--- config.mk ---
export PLATFORM = ihp-sg13g2
export DESIGN_NAME = cust_iir_filter_mc
export DESIGN_NICKNAME = d
export VERILOG_FILES = /design/src/rtl/cust_iir_filter_mc.sv
export SDC_FILE = /design/constraint.sdc
export NUM_CORES = 2
export LEC_CHECK = 0
export ABC_AREA = 1
export BUFFER_PORTS_ARGS = -buffer_cell sg13g2_buf_2
export CAP_MARGIN = 15
export CORE_UTILIZATION = 50
export CTS_BUF_LIST = sg13g2_buf_8 sg13g2_buf_16
export DETAILED_ROUTE_END_ITERATION = 12
export PLACE_DENSITY = 0.76
export SYNTH_ARGS = -nofsm -noshare
export SYNTH_HDL_FRONTEND = slang
export SYNTH_SLANG_ARGS = --single-unit
--- constraint.sdc ---
create_clock -name clk -period 5.29 [get_ports clk]
set_clock_uncertainty 0.15 [all_clocks]
set_input_delay 0.2645 -clock clk [delete_from_list [all_inputs] [get_ports clk]]
set_output_delay 0.2645 -clock clk [all_outputs]
set_load 0.02 [all_outputs]
--- src/rtl/cust_iir_filter_mc.sv ---
// Multi-channel first-order IIR filter (bypass / low-pass / high-pass).
// One shared datapath walks each accepted sample through a 5-state FSM.
module cust_iir_filter_mc #(
    parameter int DATA_WIDTH   = 16,
    parameter int COEFF_WIDTH  = 16,
    parameter int CHANNELS     = 32,
    parameter int CHANNELS_PW2 = 7,
    parameter int SIGNED_IN    = 0
) (
    input  logic                    clk,
    input  logic                    reset,
    input  logic [DATA_WIDTH-1:0]   chan_in_sample,
    input  logic [CHANNELS_PW2-1:0] chan_in_num,
    input  logic                    chan_in_valid,
    output logic                    chan_in_read,
    output logic [DATA_WIDTH-1:0]   chan_out_sample,
    output logic [CHANNELS_PW2-1:0] chan_out_num,
    output logic                    chan_out_valid,
    input  logic                    chan_out_read,
    input  logic [COEFF_WIDTH-1:0]  coeff,
    input  logic [1:0]              mode,
    input  logic                    clear_state
);

    localparam int DW = DATA_WIDTH;
    localparam int CW = COEFF_WIDTH;
    localparam int SW = DW + CW;
    localparam int AW = (CHANNELS > 1) ? $clog2(CHANNELS) : 1;

    typedef enum logic [2:0] {
        CLEAR, IDLE, READ, CALC, WRITE, OUT
    } state_t;

    state_t                  state_q, state_d;
    logic [AW-1:0]           cnt_q, cnt_d;
    logic [DW-1:0]           sample_q, sample_d;
    logic [CHANNELS_PW2-1:0] num_q, num_d;
    logic [CW-1:0]           coeff_q, coeff_d;
    logic [1:0]              mode_q, mode_d;
    logic                    oor_q, oor_d;
    logic                    pend_q, pend_d;
    logic signed [SW-1:0]    s_q, s_d;
    logic signed [SW-1:0]    snew_q, snew_d;
    logic                    in_read_q, in_read_d;
    logic                    out_valid_q, out_valid_d;
    logic [DW-1:0]           out_sample_q, out_sample_d;
    logic [CHANNELS_PW2-1:0] out_num_q, out_num_d;

    logic signed [SW-1:0]    mem [CHANNELS];
    logic                    mem_we;
    logic [AW-1:0]           mem_addr;
    logic signed [SW-1:0]    mem_wdata;

    logic signed [DW-1:0]    x, lp, lp_new, hp_sat, res;
    logic signed [DW:0]      d, hp;
    logic signed [SW-1:0]    prod, snew_c;
    logic [DW-1:0]           res_fmt;

    // State is kept in Q.CW so the fractional part survives small coefficients
    always_comb begin
        x = sample_q;
        if (SIGNED_IN == 0) x[DW-1] = ~sample_q[DW-1];
        lp     = s_q[SW-1:CW];
        d      = {x[DW-1], x} - {lp[DW-1], lp};
        prod   = {{(SW-DW-1){d[DW]}}, d} * {{DW{1'b0}}, coeff_q};
        snew_c = s_q + prod;
        lp_new = snew_q[SW-1:CW];
        hp     = {x[DW-1], x} - {lp_new[DW-1], lp_new};
        if (hp[DW] != hp[DW-1])
            hp_sat = hp[DW] ? {1'b1, {(DW-1){1'b0}}} : {1'b0, {(DW-1){1'b1}}};
        else
            hp_sat = hp[DW-1:0];
        case (mode_q)
            2'b00:   res = x;
            2'b01:   res = lp_new;
            default: res = hp_sat;
        endcase
        if (oor_q) res = x;
        res_fmt = res;
        if (SIGNED_IN == 0) res_fmt[DW-1] = ~res[DW-1];
    end

    always_comb begin
        state_d      = state_q;
        cnt_d        = cnt_q;
        sample_d     = sample_q;
        num_d        = num_q;
        coeff_d      = coeff_q;
        mode_d       = mode_q;
        oor_d        = oor_q;
        pend_d       = pend_q | clear_state;
        s_d          = s_q;
        snew_d       = snew_q;
        out_sample_d = out_sample_q;
        out_num_d    = out_num_q;
        mem_we       = 1'b0;
        mem_addr     = num_q[AW-1:0];
        mem_wdata    = snew_q;
        unique case (state_q)
            CLEAR: begin
                mem_we    = 1'b1;
                mem_addr  = cnt_q;
                mem_wdata = '0;
                cnt_d     = cnt_q + 1'b1;
                if (cnt_q == AW'(CHANNELS - 1)) begin
                    cnt_d   = '0;
                    pend_d  = 1'b0;
                    state_d = (pend_q | clear_state) ? CLEAR : IDLE;
                end
            end
            IDLE: begin
                pend_d = 1'b0;
                if (clear_state) begin
                    cnt_d   = '0;
                    state_d = CLEAR;
                end else if (chan_in_valid) begin
                    sample_d = chan_in_sample;
                    num_d    = chan_in_num;
                    coeff_d  = coeff;
                    mode_d   = mode;
                    oor_d    = (32'(chan_in_num) >= CHANNELS);
                    state_d  = READ;
                end
            end
            READ: begin
                s_d     = oor_q ? '0 : mem[num_q[AW-1:0]];
                state_d = CALC;
            end
            CALC: begin
                snew_d  = snew_c;
                state_d = WRITE;
            end
            WRITE: begin
                mem_we       = ~oor_q;
                out_sample_d = res_fmt;
                out_num_d    = num_q;
                state_d      = OUT;
            end
            OUT: begin
                if (chan_out_read) begin
                    cnt_d   = '0;
                    pend_d  = 1'b0;
                    state_d = (pend_q | clear_state) ? CLEAR : IDLE;
                end
            end
            default: state_d = CLEAR;
        endcase
        in_read_d   = (state_d == IDLE);
        out_valid_d = (state_d == OUT);
    end

    always_ff @(posedge clk or negedge reset) begin
        if (!reset) begin
            state_q      <= CLEAR;
            cnt_q        <= '0;
            sample_q     <= '0;
            num_q        <= '0;
            coeff_q      <= '0;
            mode_q       <= '0;
            oor_q        <= 1'b0;
            pend_q       <= 1'b0;
            s_q          <= '0;
            snew_q       <= '0;
            in_read_q    <= 1'b0;
            out_valid_q  <= 1'b0;
            out_sample_q <= '0;
            out_num_q    <= '0;
        end else begin
            state_q      <= state_d;
            cnt_q        <= cnt_d;
            sample_q     <= sample_d;
            num_q        <= num_d;
            coeff_q      <= coeff_d;
            mode_q       <= mode_d;
            oor_q        <= oor_d;
            pend_q       <= pend_d;
            s_q          <= s_d;
            snew_q       <= snew_d;
            in_read_q    <= in_read_d;
            out_valid_q  <= out_valid_d;
            out_sample_q <= out_sample_d;
            out_num_q    <= out_num_d;
        end
    end

    // Channel state is zeroed by the CLEAR sweep rather than by reset
    always_ff @(posedge clk) begin
        if (mem_we) mem[mem_addr] <= mem_wdata;
    end

    assign chan_in_read    = in_read_q;
    assign chan_out_valid  = out_valid_q;
    assign chan_out_sample = out_sample_q;
    assign chan_out_num    = out_num_q;

endmodule

--- ihp-sg13g2_excerpts/config.mk ---
# From ihp-sg13g2/config.mk (excerpt)
# A value set with ?= is a default, which the design's own settings replace.
export DONT_USE_CELLS += \
sg13g2_lgcp_1 \
sg13g2_sighold \
sg13g2_slgcp_1 \
sg13g2_dfrbp_2
export IO_PLACER_V ?= Metal2
export IO_PLACER_H ?= Metal3
export MIN_ROUTING_LAYER    ?= Metal2
export MAX_ROUTING_LAYER    ?= Metal5
--- ihp-sg13g2_excerpts/tech.lef ---
# From ihp-sg13g2/lef/sg13g2_tech.lef (excerpt)
LAYER Metal1
  TYPE ROUTING ;
  DIRECTION HORIZONTAL ;
  PITCH 0.42 ;
  WIDTH 0.16 ;
END Metal1
LAYER Metal2
  TYPE ROUTING ;
  DIRECTION VERTICAL ;
  PITCH 0.48 ;
  WIDTH 0.20 ;
END Metal2
LAYER Metal3
  TYPE ROUTING ;
  DIRECTION HORIZONTAL ;
  PITCH 0.42 ;
  WIDTH 0.20 ;
END Metal3
LAYER Metal4
  TYPE ROUTING ;
  DIRECTION VERTICAL ;
  PITCH 0.48 ;
  WIDTH 0.20 ;
END Metal4
LAYER Metal5
  TYPE ROUTING ;
  DIRECTION HORIZONTAL ;
  PITCH 0.42 ;
  WIDTH 0.20 ;
END Metal5
# From ihp-sg13g2/lef/sg13g2_stdcell.lef (excerpt)
SITE CoreSite
  CLASS CORE ;
  SIZE 0.48 BY 3.78 ;
END CoreSite
--- ihp-sg13g2_excerpts/setRC.tcl ---
# From ihp-sg13g2/setRC.tcl (excerpt)
# kohm/um and pF/um, for estimates until the routed wires are extracted.
set_layer_rc -layer Metal2 -resistance 2.53519E-03 -capacitance 1.69121E-04
set_layer_rc -layer Metal3 -resistance 1.54329E-03 -capacitance 1.82832E-04
set_layer_rc -layer Metal4 -resistance 6.31424E-04 -capacitance 1.66454E-04
set_layer_rc -layer Metal5 -resistance 6.84051E-04 -capacitance 8.57431E-05
set_wire_rc -signal -resistance 2.07259E-03 -capacitance 1.73072E-04
set_wire_rc -clock -resistance 2.48603E-03 -capacitance 1.44812E-04
--- ihp-sg13g2_excerpts/cells.lib ---
/* Parts of the Liberty data used for synthesis and timing (excerpt, values as in the source). It
   holds, for a selection of cell families, the type with the most total area after synthesis. It
   also covers part of the worst setup path after layout. Some of that path's arcs have their delay
   table, with only the index points near the path's slews and loads. Of an arc's conditions, only
   those that set its delay on the path are kept. Further tables are examples, with their first few
   index points only. Other cells, attributes and tables are omitted. */
/* ihp-sg13g2/lib/sg13g2_stdcell_typ_1p20V_25C.lib */
library (sg13g2_stdcell_typ_1p20V_25C) {
  delay_model : table_lookup;
  capacitive_load_unit (1,pf);
  leakage_power_unit : "1pW";
  time_unit : "1ns";
  voltage_unit : "1V";
  nom_temperature : 25;
  nom_voltage : 1.2;
  operating_conditions (sg13g2_stdcell_typ_1p20V_25C) {
    process : 1;
    temperature : 25;
    voltage : 1.2;
  }
  lu_table_template (TIMING_DELAY_7x7ds1) {
    variable_1 : input_net_transition;
    variable_2 : total_output_net_capacitance;
  }
  power_lut_template (passive_POWER_7x1ds1) {
    variable_1 : input_transition_time;
  }
  cell (sg13g2_a21oi_2) {
    area : 14.5152;
    pin (Y) {
      direction : "output";
      function : "!((A1*A2)+B1)";
      timing () {
        related_pin : "A2";
        timing_sense : negative_unate;
        timing_type : combinational;
        cell_rise (TIMING_DELAY_7x7ds1) {
          index_1 ("0.0186, 0.0966, 0.174");
          index_2 ("0.001, 0.0468");
          values ( \
            "0.0509954, 0.185723", \
            "0.0785486, 0.218856", \
            "0.0945351, 0.246691" \
          );
        }
      }
    }
    pin (A1) {
      direction : "input";
      capacitance : 0.00581304;
      rise_capacitance : 0.00575811;
      fall_capacitance : 0.00586796;
    }
    pin (A2) {
      direction : "input";
      capacitance : 0.00608028;
      rise_capacitance : 0.00617136;
      fall_capacitance : 0.0059892;
    }
    pin (B1) {
      direction : "input";
      capacitance : 0.00564011;
      rise_capacitance : 0.00578165;
      fall_capacitance : 0.00549856;
    }
  }
  cell (sg13g2_buf_1) {
    area : 7.2576;
    cell_leakage_power : 110.317;
    pin (X) {
      direction : "output";
      function : "A";
    }
    pin (A) {
      direction : "input";
      capacitance : 0.00226339;
      rise_capacitance : 0.00229273;
      fall_capacitance : 0.00223405;
    }
  }
  cell (sg13g2_dfrbpq_1) {
    area : 48.9888;
    cell_leakage_power : 510.516;
    pin (Q) {
      direction : "output";
      function : "IQ";
    }
    pin (CLK) {
      direction : "input";
      capacitance : 0.00276968;
      rise_capacitance : 0.00296935;
      fall_capacitance : 0.00253673;
      internal_power () {
        rise_power (passive_POWER_7x1ds1) {
          index_1 ("0.0186, 0.0966");
          values ( \
            "0.0110468, 0.0106605" \
          );
        }
      }
    }
    pin (D) {
      direction : "input";
      capacitance : 0.00141962;
      rise_capacitance : 0.00140953;
      fall_capacitance : 0.00142972;
    }
    pin (RESET_B) {
      direction : "input";
      capacitance : 0.00508666;
      rise_capacitance : 0.00509659;
      fall_capacitance : 0.00507838;
    }
    ff (IQ,IQN) {
      clear : "RESET_B'";
      clocked_on : "CLK";
      next_state : "D";
    }
  }
  cell (sg13g2_dfrbpq_2) {
    area : 50.8032;
    pin (Q) {
      direction : "output";
      function : "IQ";
      timing () {
        related_pin : "CLK";
        timing_sense : non_unate;
        timing_type : rising_edge;
        cell_fall (TIMING_DELAY_7x7ds1) {
          index_1 ("0.0186, 0.0966");
          index_2 ("0.001, 0.0468");
          values ( \
            "0.166796, 0.229169", \
            "0.204373, 0.266674" \
          );
        }
      }
    }
    pin (CLK) {
      direction : "input";
      capacitance : 0.00277906;
      rise_capacitance : 0.00297907;
      fall_capacitance : 0.00254571;
    }
    pin (D) {
      direction : "input";
      capacitance : 0.00142328;
      rise_capacitance : 0.00141333;
      fall_capacitance : 0.00143324;
    }
    pin (RESET_B) {
      direction : "input";
      capacitance : 0.00513072;
      rise_capacitance : 0.00514108;
      fall_capacitance : 0.00512209;
    }
    ff (IQ,IQN) {
      clear : "RESET_B'";
      clocked_on : "CLK";
      next_state : "D";
    }
  }
  cell (sg13g2_inv_8) {
    area : 18.144;
    pin (Y) {
      direction : "output";
      function : "!(A)";
      timing () {
        related_pin : "A";
        timing_sense : negative_unate;
        timing_type : combinational;
        cell_rise (TIMING_DELAY_7x7ds1) {
          index_1 ("0.0186, 0.0966");
          index_2 ("0.001, 0.1872");
          values ( \
            "0.0163317, 0.0846279", \
            "0.0300496, 0.127015" \
          );
        }
      }
    }
    pin (A) {
      direction : "input";
      capacitance : 0.0224507;
      rise_capacitance : 0.0228521;
      fall_capacitance : 0.0220493;
    }
  }
  cell (sg13g2_nand2_1) {
    area : 7.2576;
    cell_leakage_power : 81.2456;
    pin (Y) {
      direction : "output";
      function : "!(A*B)";
    }
    pin (A) {
      direction : "input";
      capacitance : 0.00288593;
      rise_capacitance : 0.00292764;
      fall_capacitance : 0.00284422;
    }
    pin (B) {
      direction : "input";
      capacitance : 0.00297812;
      rise_capacitance : 0.00309603;
      fall_capacitance : 0.0028602;
    }
  }
  cell (sg13g2_nand2_2) {
    area : 10.8864;
    pin (Y) {
      direction : "output";
      function : "!(A*B)";
      timing () {
        related_pin : "A";
        timing_sense : negative_unate;
        timing_type : combinational;
        cell_rise (TIMING_DELAY_7x7ds1) {
          index_1 ("0.0186, 0.0966");
          index_2 ("0.001, 0.0468, 0.078");
          values ( \
            "0.0204448, 0.0866931, 0.130066", \
            "0.0389719, 0.129352, 0.17423" \
          );
        }
      }
    }
    pin (A) {
      direction : "input";
      capacitance : 0.00559162;
      rise_capacitance : 0.00568422;
      fall_capacitance : 0.00549903;
    }
    pin (B) {
      direction : "input";
      capacitance : 0.00571313;
      rise_capacitance : 0.00595231;
      fall_capacitance : 0.00547395;
    }
  }
  cell (sg13g2_nand3_1) {
    area : 9.072;
    pin (Y) {
      direction : "output";
      function : "!(A*B*C)";
      timing () {
        related_pin : "A";
        timing_sense : negative_unate;
        timing_type : combinational;
        cell_rise (TIMING_DELAY_7x7ds1) {
          index_1 ("0.0186, 0.0966");
          index_2 ("0.001, 0.0234");
          values ( \
            "0.0256186, 0.0893872", \
            "0.0492942, 0.132368" \
          );
        }
      }
      timing () {
        related_pin : "B";
        timing_sense : negative_unate;
        timing_type : combinational;
        cell_rise (TIMING_DELAY_7x7ds1) {
          index_1 ("0.0966, 0.174");
          index_2 ("0.001, 0.0234");
          values ( \
            "0.057047, 0.136423", \
            "0.0721303, 0.171405" \
          );
        }
      }
    }
    pin (A) {
      direction : "input";
      capacitance : 0.00287977;
      rise_capacitance : 0.00291574;
      fall_capacitance : 0.0028438;
    }
    pin (B) {
      direction : "input";
      capacitance : 0.00300949;
      rise_capacitance : 0.00311491;
      fall_capacitance : 0.00290407;
    }
    pin (C) {
      direction : "input";
      capacitance : 0.00297917;
      rise_capacitance : 0.00310025;
      fall_capacitance : 0.00285809;
    }
  }
  cell (sg13g2_o21ai_1) {
    area : 9.072;
    cell_leakage_power : 126.64;
    pin (Y) {
      direction : "output";
      function : "!((A1+A2)*B1)";
      timing () {
        related_pin : "B1";
        timing_sense : negative_unate;
        timing_type : combinational;
        when : "(!A1 * A2)";
        cell_rise (TIMING_DELAY_7x7ds1) {
          index_1 ("0.0186, 0.0966");
          index_2 ("0.001, 0.0234");
          values ( \
            "0.0262113, 0.103863", \
            "0.049992, 0.147256" \
          );
        }
      }
    }
    pin (A1) {
      direction : "input";
      capacitance : 0.00337155;
      rise_capacitance : 0.00346418;
      fall_capacitance : 0.00327892;
    }
    pin (A2) {
      direction : "input";
      capacitance : 0.0033406;
      rise_capacitance : 0.00352754;
      fall_capacitance : 0.00315366;
    }
    pin (B1) {
      direction : "input";
      capacitance : 0.00320963;
      rise_capacitance : 0.00329962;
      fall_capacitance : 0.00311964;
    }
  }
}
Word level (Yosys, flattened, before mapping)
Memories as Yosys holds them, arrays and structs flattened. Index checks and enable logic that the tools add are counted. Widths: inputs -> output; s select.

Reduce and logical (&&, ||, !) cells: 5. Bitwise operators: 5. $lt $le $gt $ge: 1. Equal/unequal tests: 12. Add/sub/neg operators: 4. Muxes and demuxes: 23. Multiply operators: 1.

Operators with widths (count): $mux 32 (2); $mux 16 (3); $sub 16x16->17 (2); $add 32x32->32 (1); $mul 17x17->32 (1); $pmux 16 s2 (1); $mux 5 (4); $pmux 3 s6 (1); $pmux 5 s3 (1); $mux 3 (4); $eq 3x3->1 const B (3); $ge 7x6->1 const B (1); $eq 3x1->1 const B (2); $eq 3x2->1 const B (2); $reduce_and 3->1 (2); $add 5x1->5 const B (1); $eq 5x5->1 const B (1); $mux 1 (5); $ne 2x2->1 const B (2); $not 1->1 (4); $logic_not 3->1 (1); $pmux 1 s3 (1); $reduce_bool 3->1 (1); $eq 2x1->1 const B (1); other kinds (4) (4).

Register bits after elaboration: 140. Output and inout bits: 25. Memories kept: 1. Bits in writable memories: 1024. Input bits: 46.

Memory list: mem (depth 32, width 32, read ports 1, clocked after memory_dff 0, write ports 1, RTL line 49) `logic signed [SW-1:0] mem [CHANNELS];`.

Depth between registers and ports, before layout
Word-level depth: 7. Depth in mapped cells: 66.

Least setup slack after synthesis
OpenSTA, ideal clock, no wires.

Kind: register -> register. Start: register sample_q[1]. End: register snew_q[31]. Path slack: 0.864 ns. Stages on the path, launching flop included: 54. Required time: 5.021 ns. Setup time: 0.119 ns. Clock period less this slack: 4.426 ns. Arrival: 4.157 ns. Path through: dfrbpq_1 -> buf_16 -> inv_8 -> nand2_2 -> a21oi_2 -> nand2_2 -> nand3_1 -> nand3_1 -> buf_4 -> nand3_1 -> nand2_2 -> nand3_1 -> nand2_2 -> nand3_1 -> nand2_2 -> nand3_1 -> nand2_2 -> nand3_1 -> [... 18 more ...] -> nand2_2 -> nand2_1 -> nand2_2 -> nand2_2 -> nand2_2 -> nand2_2 -> nand2_2 -> nand2_2 -> nand2_2 -> nand2_2 -> nand2_2 -> nand2_2 -> nand2_2 -> nand2_2 -> nand2_1 -> nand2_1 -> nand3_1 -> nand2_2.

Word-level cells in the longest chain between the ends: 3.

RTL lines: start, declared (RTL line 36) `logic [DW-1:0] sample_q, sample_d;`; start signal, assigned (RTL line 171) `sample_q <= sample_d;`; $sub 16x16->17 (RTL line 64) `d = {x[DW-1], x} - {lp[DW-1], lp};`; $mul 17x17->32 (RTL line 65) `prod = {{(SW-DW-1){d[DW]}}, d} * {{DW{1'b0}}, coeff_q};`; $add 32x32->32 (RTL line 66) `snew_c = s_q + prod;`; end signal, assigned (RTL line 178) `snew_q <= snew_d;`; end, declared (RTL line 43) `logic signed [SW-1:0] snew_q, snew_d;`.

No other way between the ends. A chain may end at the register's enable or synchronous reset.

Worst setup path after layout
Start: register sample_q[1]. End: register snew_q[30].

The elaborated chain is that of the path after synthesis.

Use of the excerpt's cells after synthesis
Cells by type: dfrbpq_1 (count 1164, total area 57023.0 um^2); nand2_1 (count 1964, total area 14253.9 um^2); o21ai_1 (count 1403, total area 12728.0 um^2); nand3_1 (count 714, total area 6477.4 um^2); buf_1 (count 692, total area 5022.3 um^2); nand2_2 (count 61, total area 664.1 um^2); inv_8 (count 3, total area 54.4 um^2); a21oi_2 (count 2, total area 29.0 um^2); other types (27) (count 2952, total area 28948.2 um^2); total (count 8955, total area 125200.3 um^2).

Slew, load and delay along the final worst setup path
Loads are pin plus wire capacitance. Wire resistance can move a delay away from a plain table lookup.

Kind: register -> register. Launch clock arrival: 0.4192 ns.

Arc by arc: dfrbpq_2 (timing arc CLK -> Q, transitions rise -> fall, wire delay to the input 0.0000 ns, slew at the input 0.0260 ns, load capacitance 0.0307 pF, cell delay 0.2107 ns); inv_8 (timing arc A -> Y, transitions fall -> rise, wire delay to the input 0.0003 ns, slew at the input 0.0595 ns, load capacitance 0.0261 pF, cell delay 0.0346 ns); nand2_2 (timing arc A -> Y, transitions rise -> fall, wire delay to the input 0.0004 ns, slew at the input 0.0272 ns, load capacitance 0.0111 pF, cell delay 0.0528 ns); a21oi_2 (timing arc A2 -> Y, transitions fall -> rise, wire delay to the input 0.0001 ns, slew at the input 0.0494 ns, load capacitance 0.0129 pF, cell delay 0.0973 ns); nand2_2 (timing arc B -> Y, transitions rise -> fall, wire delay to the input 0.0001 ns, slew at the input 0.0783 ns, load capacitance 0.0104 pF, cell delay 0.0744 ns); nand3_1 (timing arc A -> Y, transitions fall -> rise, wire delay to the input 0.0001 ns, slew at the input 0.0469 ns, load capacitance 0.0135 pF, cell delay 0.0736 ns); nand3_1 (timing arc B -> Y, transitions rise -> fall, wire delay to the input 0.0001 ns, slew at the input 0.0781 ns, load capacitance 0.0184 pF, cell delay 0.1832 ns); nand3_1 (timing arc B -> Y, transitions fall -> rise, wire delay to the input 0.0001 ns, slew at the input 0.1720 ns, load capacitance 0.0099 pF, cell delay 0.1110 ns); nand2_2 (timing arc A -> Y, transitions rise -> fall, wire delay to the input 0.0000 ns, slew at the input 0.0818 ns, load capacitance 0.0190 pF, cell delay 0.0906 ns); nand2_2 (timing arc A -> Y, transitions fall -> rise, wire delay to the input 0.0002 ns, slew at the input 0.0749 ns, load capacitance 0.0088 pF, cell delay 0.0480 ns); nand2_2 (timing arc A -> Y, transitions rise -> fall, wire delay to the input 0.0001 ns, slew at the input 0.0493 ns, load capacitance 0.0162 pF, cell delay 0.0719 ns); nand3_1 (timing arc A -> Y, transitions fall -> rise, wire delay to the input 0.0004 ns, slew at the input 0.0692 ns, load capacitance 0.0106 pF, cell delay 0.0736 ns); [... 27 more ...]; nand2_2 (timing arc A -> Y, transitions rise -> fall, wire delay to the input 0.0002 ns, slew at the input 0.0462 ns, load capacitance 0.0067 pF, cell delay 0.0486 ns); nand2_2 (timing arc A -> Y, transitions fall -> rise, wire delay to the input 0.0001 ns, slew at the input 0.0371 ns, load capacitance 0.0121 pF, cell delay 0.0422 ns); nand2_2 (timing arc A -> Y, transitions rise -> fall, wire delay to the input 0.0001 ns, slew at the input 0.0427 ns, load capacitance 0.0080 pF, cell delay 0.0506 ns); nand2_2 (timing arc A -> Y, transitions fall -> rise, wire delay to the input 0.0001 ns, slew at the input 0.0426 ns, load capacitance 0.0110 pF, cell delay 0.0422 ns); nand2_2 (timing arc A -> Y, transitions rise -> fall, wire delay to the input 0.0001 ns, slew at the input 0.0424 ns, load capacitance 0.0067 pF, cell delay 0.0475 ns); nand2_2 (timing arc A -> Y, transitions fall -> rise, wire delay to the input 0.0001 ns, slew at the input 0.0389 ns, load capacitance 0.0073 pF, cell delay 0.0352 ns); nand2_2 (timing arc A -> Y, transitions rise -> fall, wire delay to the input 0.0001 ns, slew at the input 0.0315 ns, load capacitance 0.0113 pF, cell delay 0.0546 ns); nand2_2 (timing arc A -> Y, transitions fall -> rise, wire delay to the input 0.0002 ns, slew at the input 0.0474 ns, load capacitance 0.0104 pF, cell delay 0.0427 ns); nand2_1 (timing arc A -> Y, transitions rise -> fall, wire delay to the input 0.0001 ns, slew at the input 0.0447 ns, load capacitance 0.0040 pF, cell delay 0.0512 ns); nand2_1 (timing arc A -> Y, transitions fall -> rise, wire delay to the input 0.0000 ns, slew at the input 0.0386 ns, load capacitance 0.0041 pF, cell delay 0.0376 ns); nand3_1 (timing arc C -> Y, transitions rise -> fall, wire delay to the input 0.0000 ns, slew at the input 0.0430 ns, load capacitance 0.0050 pF, cell delay 0.0900 ns); o21ai_1 (timing arc B1 -> Y, transitions fall -> rise, wire delay to the input 0.0000 ns, slew at the input 0.0786 ns, load capacitance 0.0021 pF, cell delay 0.0492 ns).

Arrival: 5.2824 ns. Required time: 5.4313 ns. Path slack: 0.1488 ns.

==> qor.csv <==
stage;metric;value;unit
outcome;status;complete, but fails checks;
outcome;violations;max-fanout violations;
yosys;synth_largest_area_cell;dfrbpq_1;
sta;worstMarginPinSlew;861.3;ps
finish;layout_common_cells;nand2_1, o21ai_1, dfrbpq_1, tiehi, buf_1;
finish;instances_no_fill;10560;
placement;place_congestion;0.5086;
finish;final_util;0.5821;
detailed_routing;routed_wl;295800;µm
floorplanning;pin_count;71;
finish;drive_above_1_share;0.04506;
grt;grt_use_total;0.1276;
setup_path;path_common_cell;nand2_2;
grt;grt_max_degree;17;
yosys;netlist.area_leader.share;0.4555;
floorplanning;fp.dieArea;0.2867;mm²
grt;grt_pass1_vias;62230;
clock_network;clockBufferDepth;4;
placement;dp_cells;10200;
finish;layout_commonest_cell;nand2_1;
grt;antenna_found_initial;0;
min_path;hold_path_class;reg -> reg;
yosys;synth_cell_types;35;
sta;period_share;0.9719;
grt;grt_pass1_wl;441600;µm
detailed_routing;routedWlPerCell;28.01;µm
floorplanning;start_util;0.5022;
yosys;synth_area;0.1252;mm²
yosys;yosys_warnings;1;
floorplanning;core;0.2493;mm²
detailed_routing;drt_first_iter_violations;4650;
clock_network;cts_tree;done;
floorplanning;die_w;535.4;µm
setup_path;end_kind;register;
yosys;ys_ff_latch;1164;
grt;globalRoute.totalOverflow;0;
detailed_routing;drc_errors;0;
sta;hold_viol;0;
placement;hpwl;225500;µm
clock_network;htreeDepth;5;
yosys;synth-seq-area-share;0.4555;
yosys;synthTopCellsByArea;dfrbpq_1, nand2_1, o21ai_1, nand3_1, buf_1;
setup_path;worstPathArrival;5280;ps
floorplanning;taps;0;
sta;setup_violations;0;
clock_network;cts_root_buf;buf_16;
job;max_cap_viol_count;0;
sta;drv_fanout;1;
placement;port-buffer-count;70;
setup_path;cp_max_fo;8;
finish;area_delta_synth_final;15.91;%
sta;max_freq;194.5;MHz
floorplanning;die_h;535.4;µm
sta;fin_crit;5141;ps
detailed_routing;firstDrtPassIters;5;
placement;pre_cts_ws;65.30;ps
finish;num-nets-final;10600;
sta;fin_ws;148.8;ps
clock_network;insertion_delay;440;ps
yosys;syn_avg_cell_area;13.98;µm²
clock_network;cts_buffers;195;
detailed_routing;vias;65870;
setup_path;crit_required;5430;ps
clock_network;clkTransAtPathRegs;30;ps
sta;rsz0062_at_grt;true;
clock_network;cts.sinks;1164;
yosys;synthCells;8955;
detailed_routing;antenna_left;0;
sta;slew_viol_final;0;
detailed_routing;detail_route.vias_per_cell;6.236;
finish;antennaDiodeCount;0;
setup_path;cp_slowest_stage_delay;250;ps
floorplanning;rows;132;
sta;max-slew-margin-rel;0.6565;
setup_path;critPathKind;reg -> reg;
setup_path;start_kind;register;
setup_path;cp_slowest_cell;xor2_1;
## cells by family (layout without fill, tap and decap cells)
kind of cell    count (synthesis)  in the layout  synth area share
compound gates               2161           2161            0.1633
mux                            27             27          0.003913
xor+xnor                      543            543           0.06295
simple gates                 3742           3742            0.2395
other cells                     1           1024        0.00005797
flops                        1164           1164            0.4555
buf+inv                      1317           1902           0.07479
## final timing paths
path                            slack [ps]              end  cells past startpoint   startpoint
worst max register to register         150       snew_q[30]                     50  sample_q[1]
max in group asynchronous             3370       snew_q[15]                      7        reset
worst min register to register         130       mem[14][3]                      2   mem[14][3]
min in group asynchronous              290  chan_out_num[6]                      2        reset
worst max-delay path                   150       snew_q[30]                     50  sample_q[1]
worst min-delay path                   130       mem[14][3]                      2   mem[14][3]
## metal layers
layer	vias to the layer above	track usage	wire length (µm)
Metal3	2900	0.2077	131400
Metal2	30620	0.3038	142200
Metal4	40	0.007600	21930
Metal1	32310	-	-
Metal5	-	0.00008238	358
## cell type report
type / count / area, µm²
Fill cell: 13410 / 104200
Multi-Input combinational cell: 6473 / 58980
Sequential cell: 1164 / 57030
Clock buffer: 209 / 9480
Timing Repair Buffer: 1135 / 9092
Tie cell: 1024 / 7432
Inverter: 557 / 3106
Clock inverter: 1 / 10.89
## registers in the layout (all words and copies together) (netlist names)
| name | count |
|---|---|
| snew_q | 32 |
| cnt_q | 5 |
| mem | 1024 |
| chan_in_read | 1 |
| chan_out_sample | 16 |
| pend_q | 1 |
| oor_q | 1 |
| mode_q | 2 |
| s_q | 32 |
| state_q | 3 |
| chan_out_valid | 1 |
| coeff_q | 16 |
| num_q | 7 |
| sample_q | 16 |
| chan_out_num | 7 |
## cells in the mapped netlist
master and count:
nand4_1 12, a21oi_2 2, nor2b_2 4, nand3_1 714
inv_2 14, nor2b_1 74, nand3b_1 14, a221oi_1 71
inv_1 539, buf_16 5, and3_1 1, a21o_1 93
nand2b_2 2, and2_1 107, xnor2_1 286, buf_2 25
buf_4 12, tiehi 1, dfrbpq_1 1164, nand2b_1 377
nor2_2 18, nand2_1 1964, a22oi_1 62, xor2_1 257
nor2_1 355, buf_1 692, inv_4 1, a21oi_1 530
or2_1 7, o21ai_1 1403, nor3_1 32, buf_8 26
inv_8 3, mux2_1 27, nand2_2 61
## critical path, delay by kind of cell, from the launching register on
kind                      cells  cell delay, ps
DFF                           1             210
buffers and inverters         5             400
and+or+nand+nor              34            2450
xor gates and xnor gates      9            1630
AOI/OAI and AO/OA             2             150
## repair_timing
item,in CTS,in global routing
setup buffers,0,104
gates resized for setup,0,83
endpoints found under the setup margin,0,12
endpoints found under the hold margin,47,0
hold buffers,45,0
## metrics by stage
stage	area, µm²	hold slack (ps)	setup TNS, ps
final	145100	132.5	0
after global routing	145100	99.75	-559.0
after CTS	143900	55.67	0
after detailed placement	133700	128.5	0
after global placement	133700	125.1	0
after floorplan	132600	115.7	0
Power is left out: the tool's default activity adds up to more than one toggle a clock period on the data nets, which glitch-free logic cannot reach.
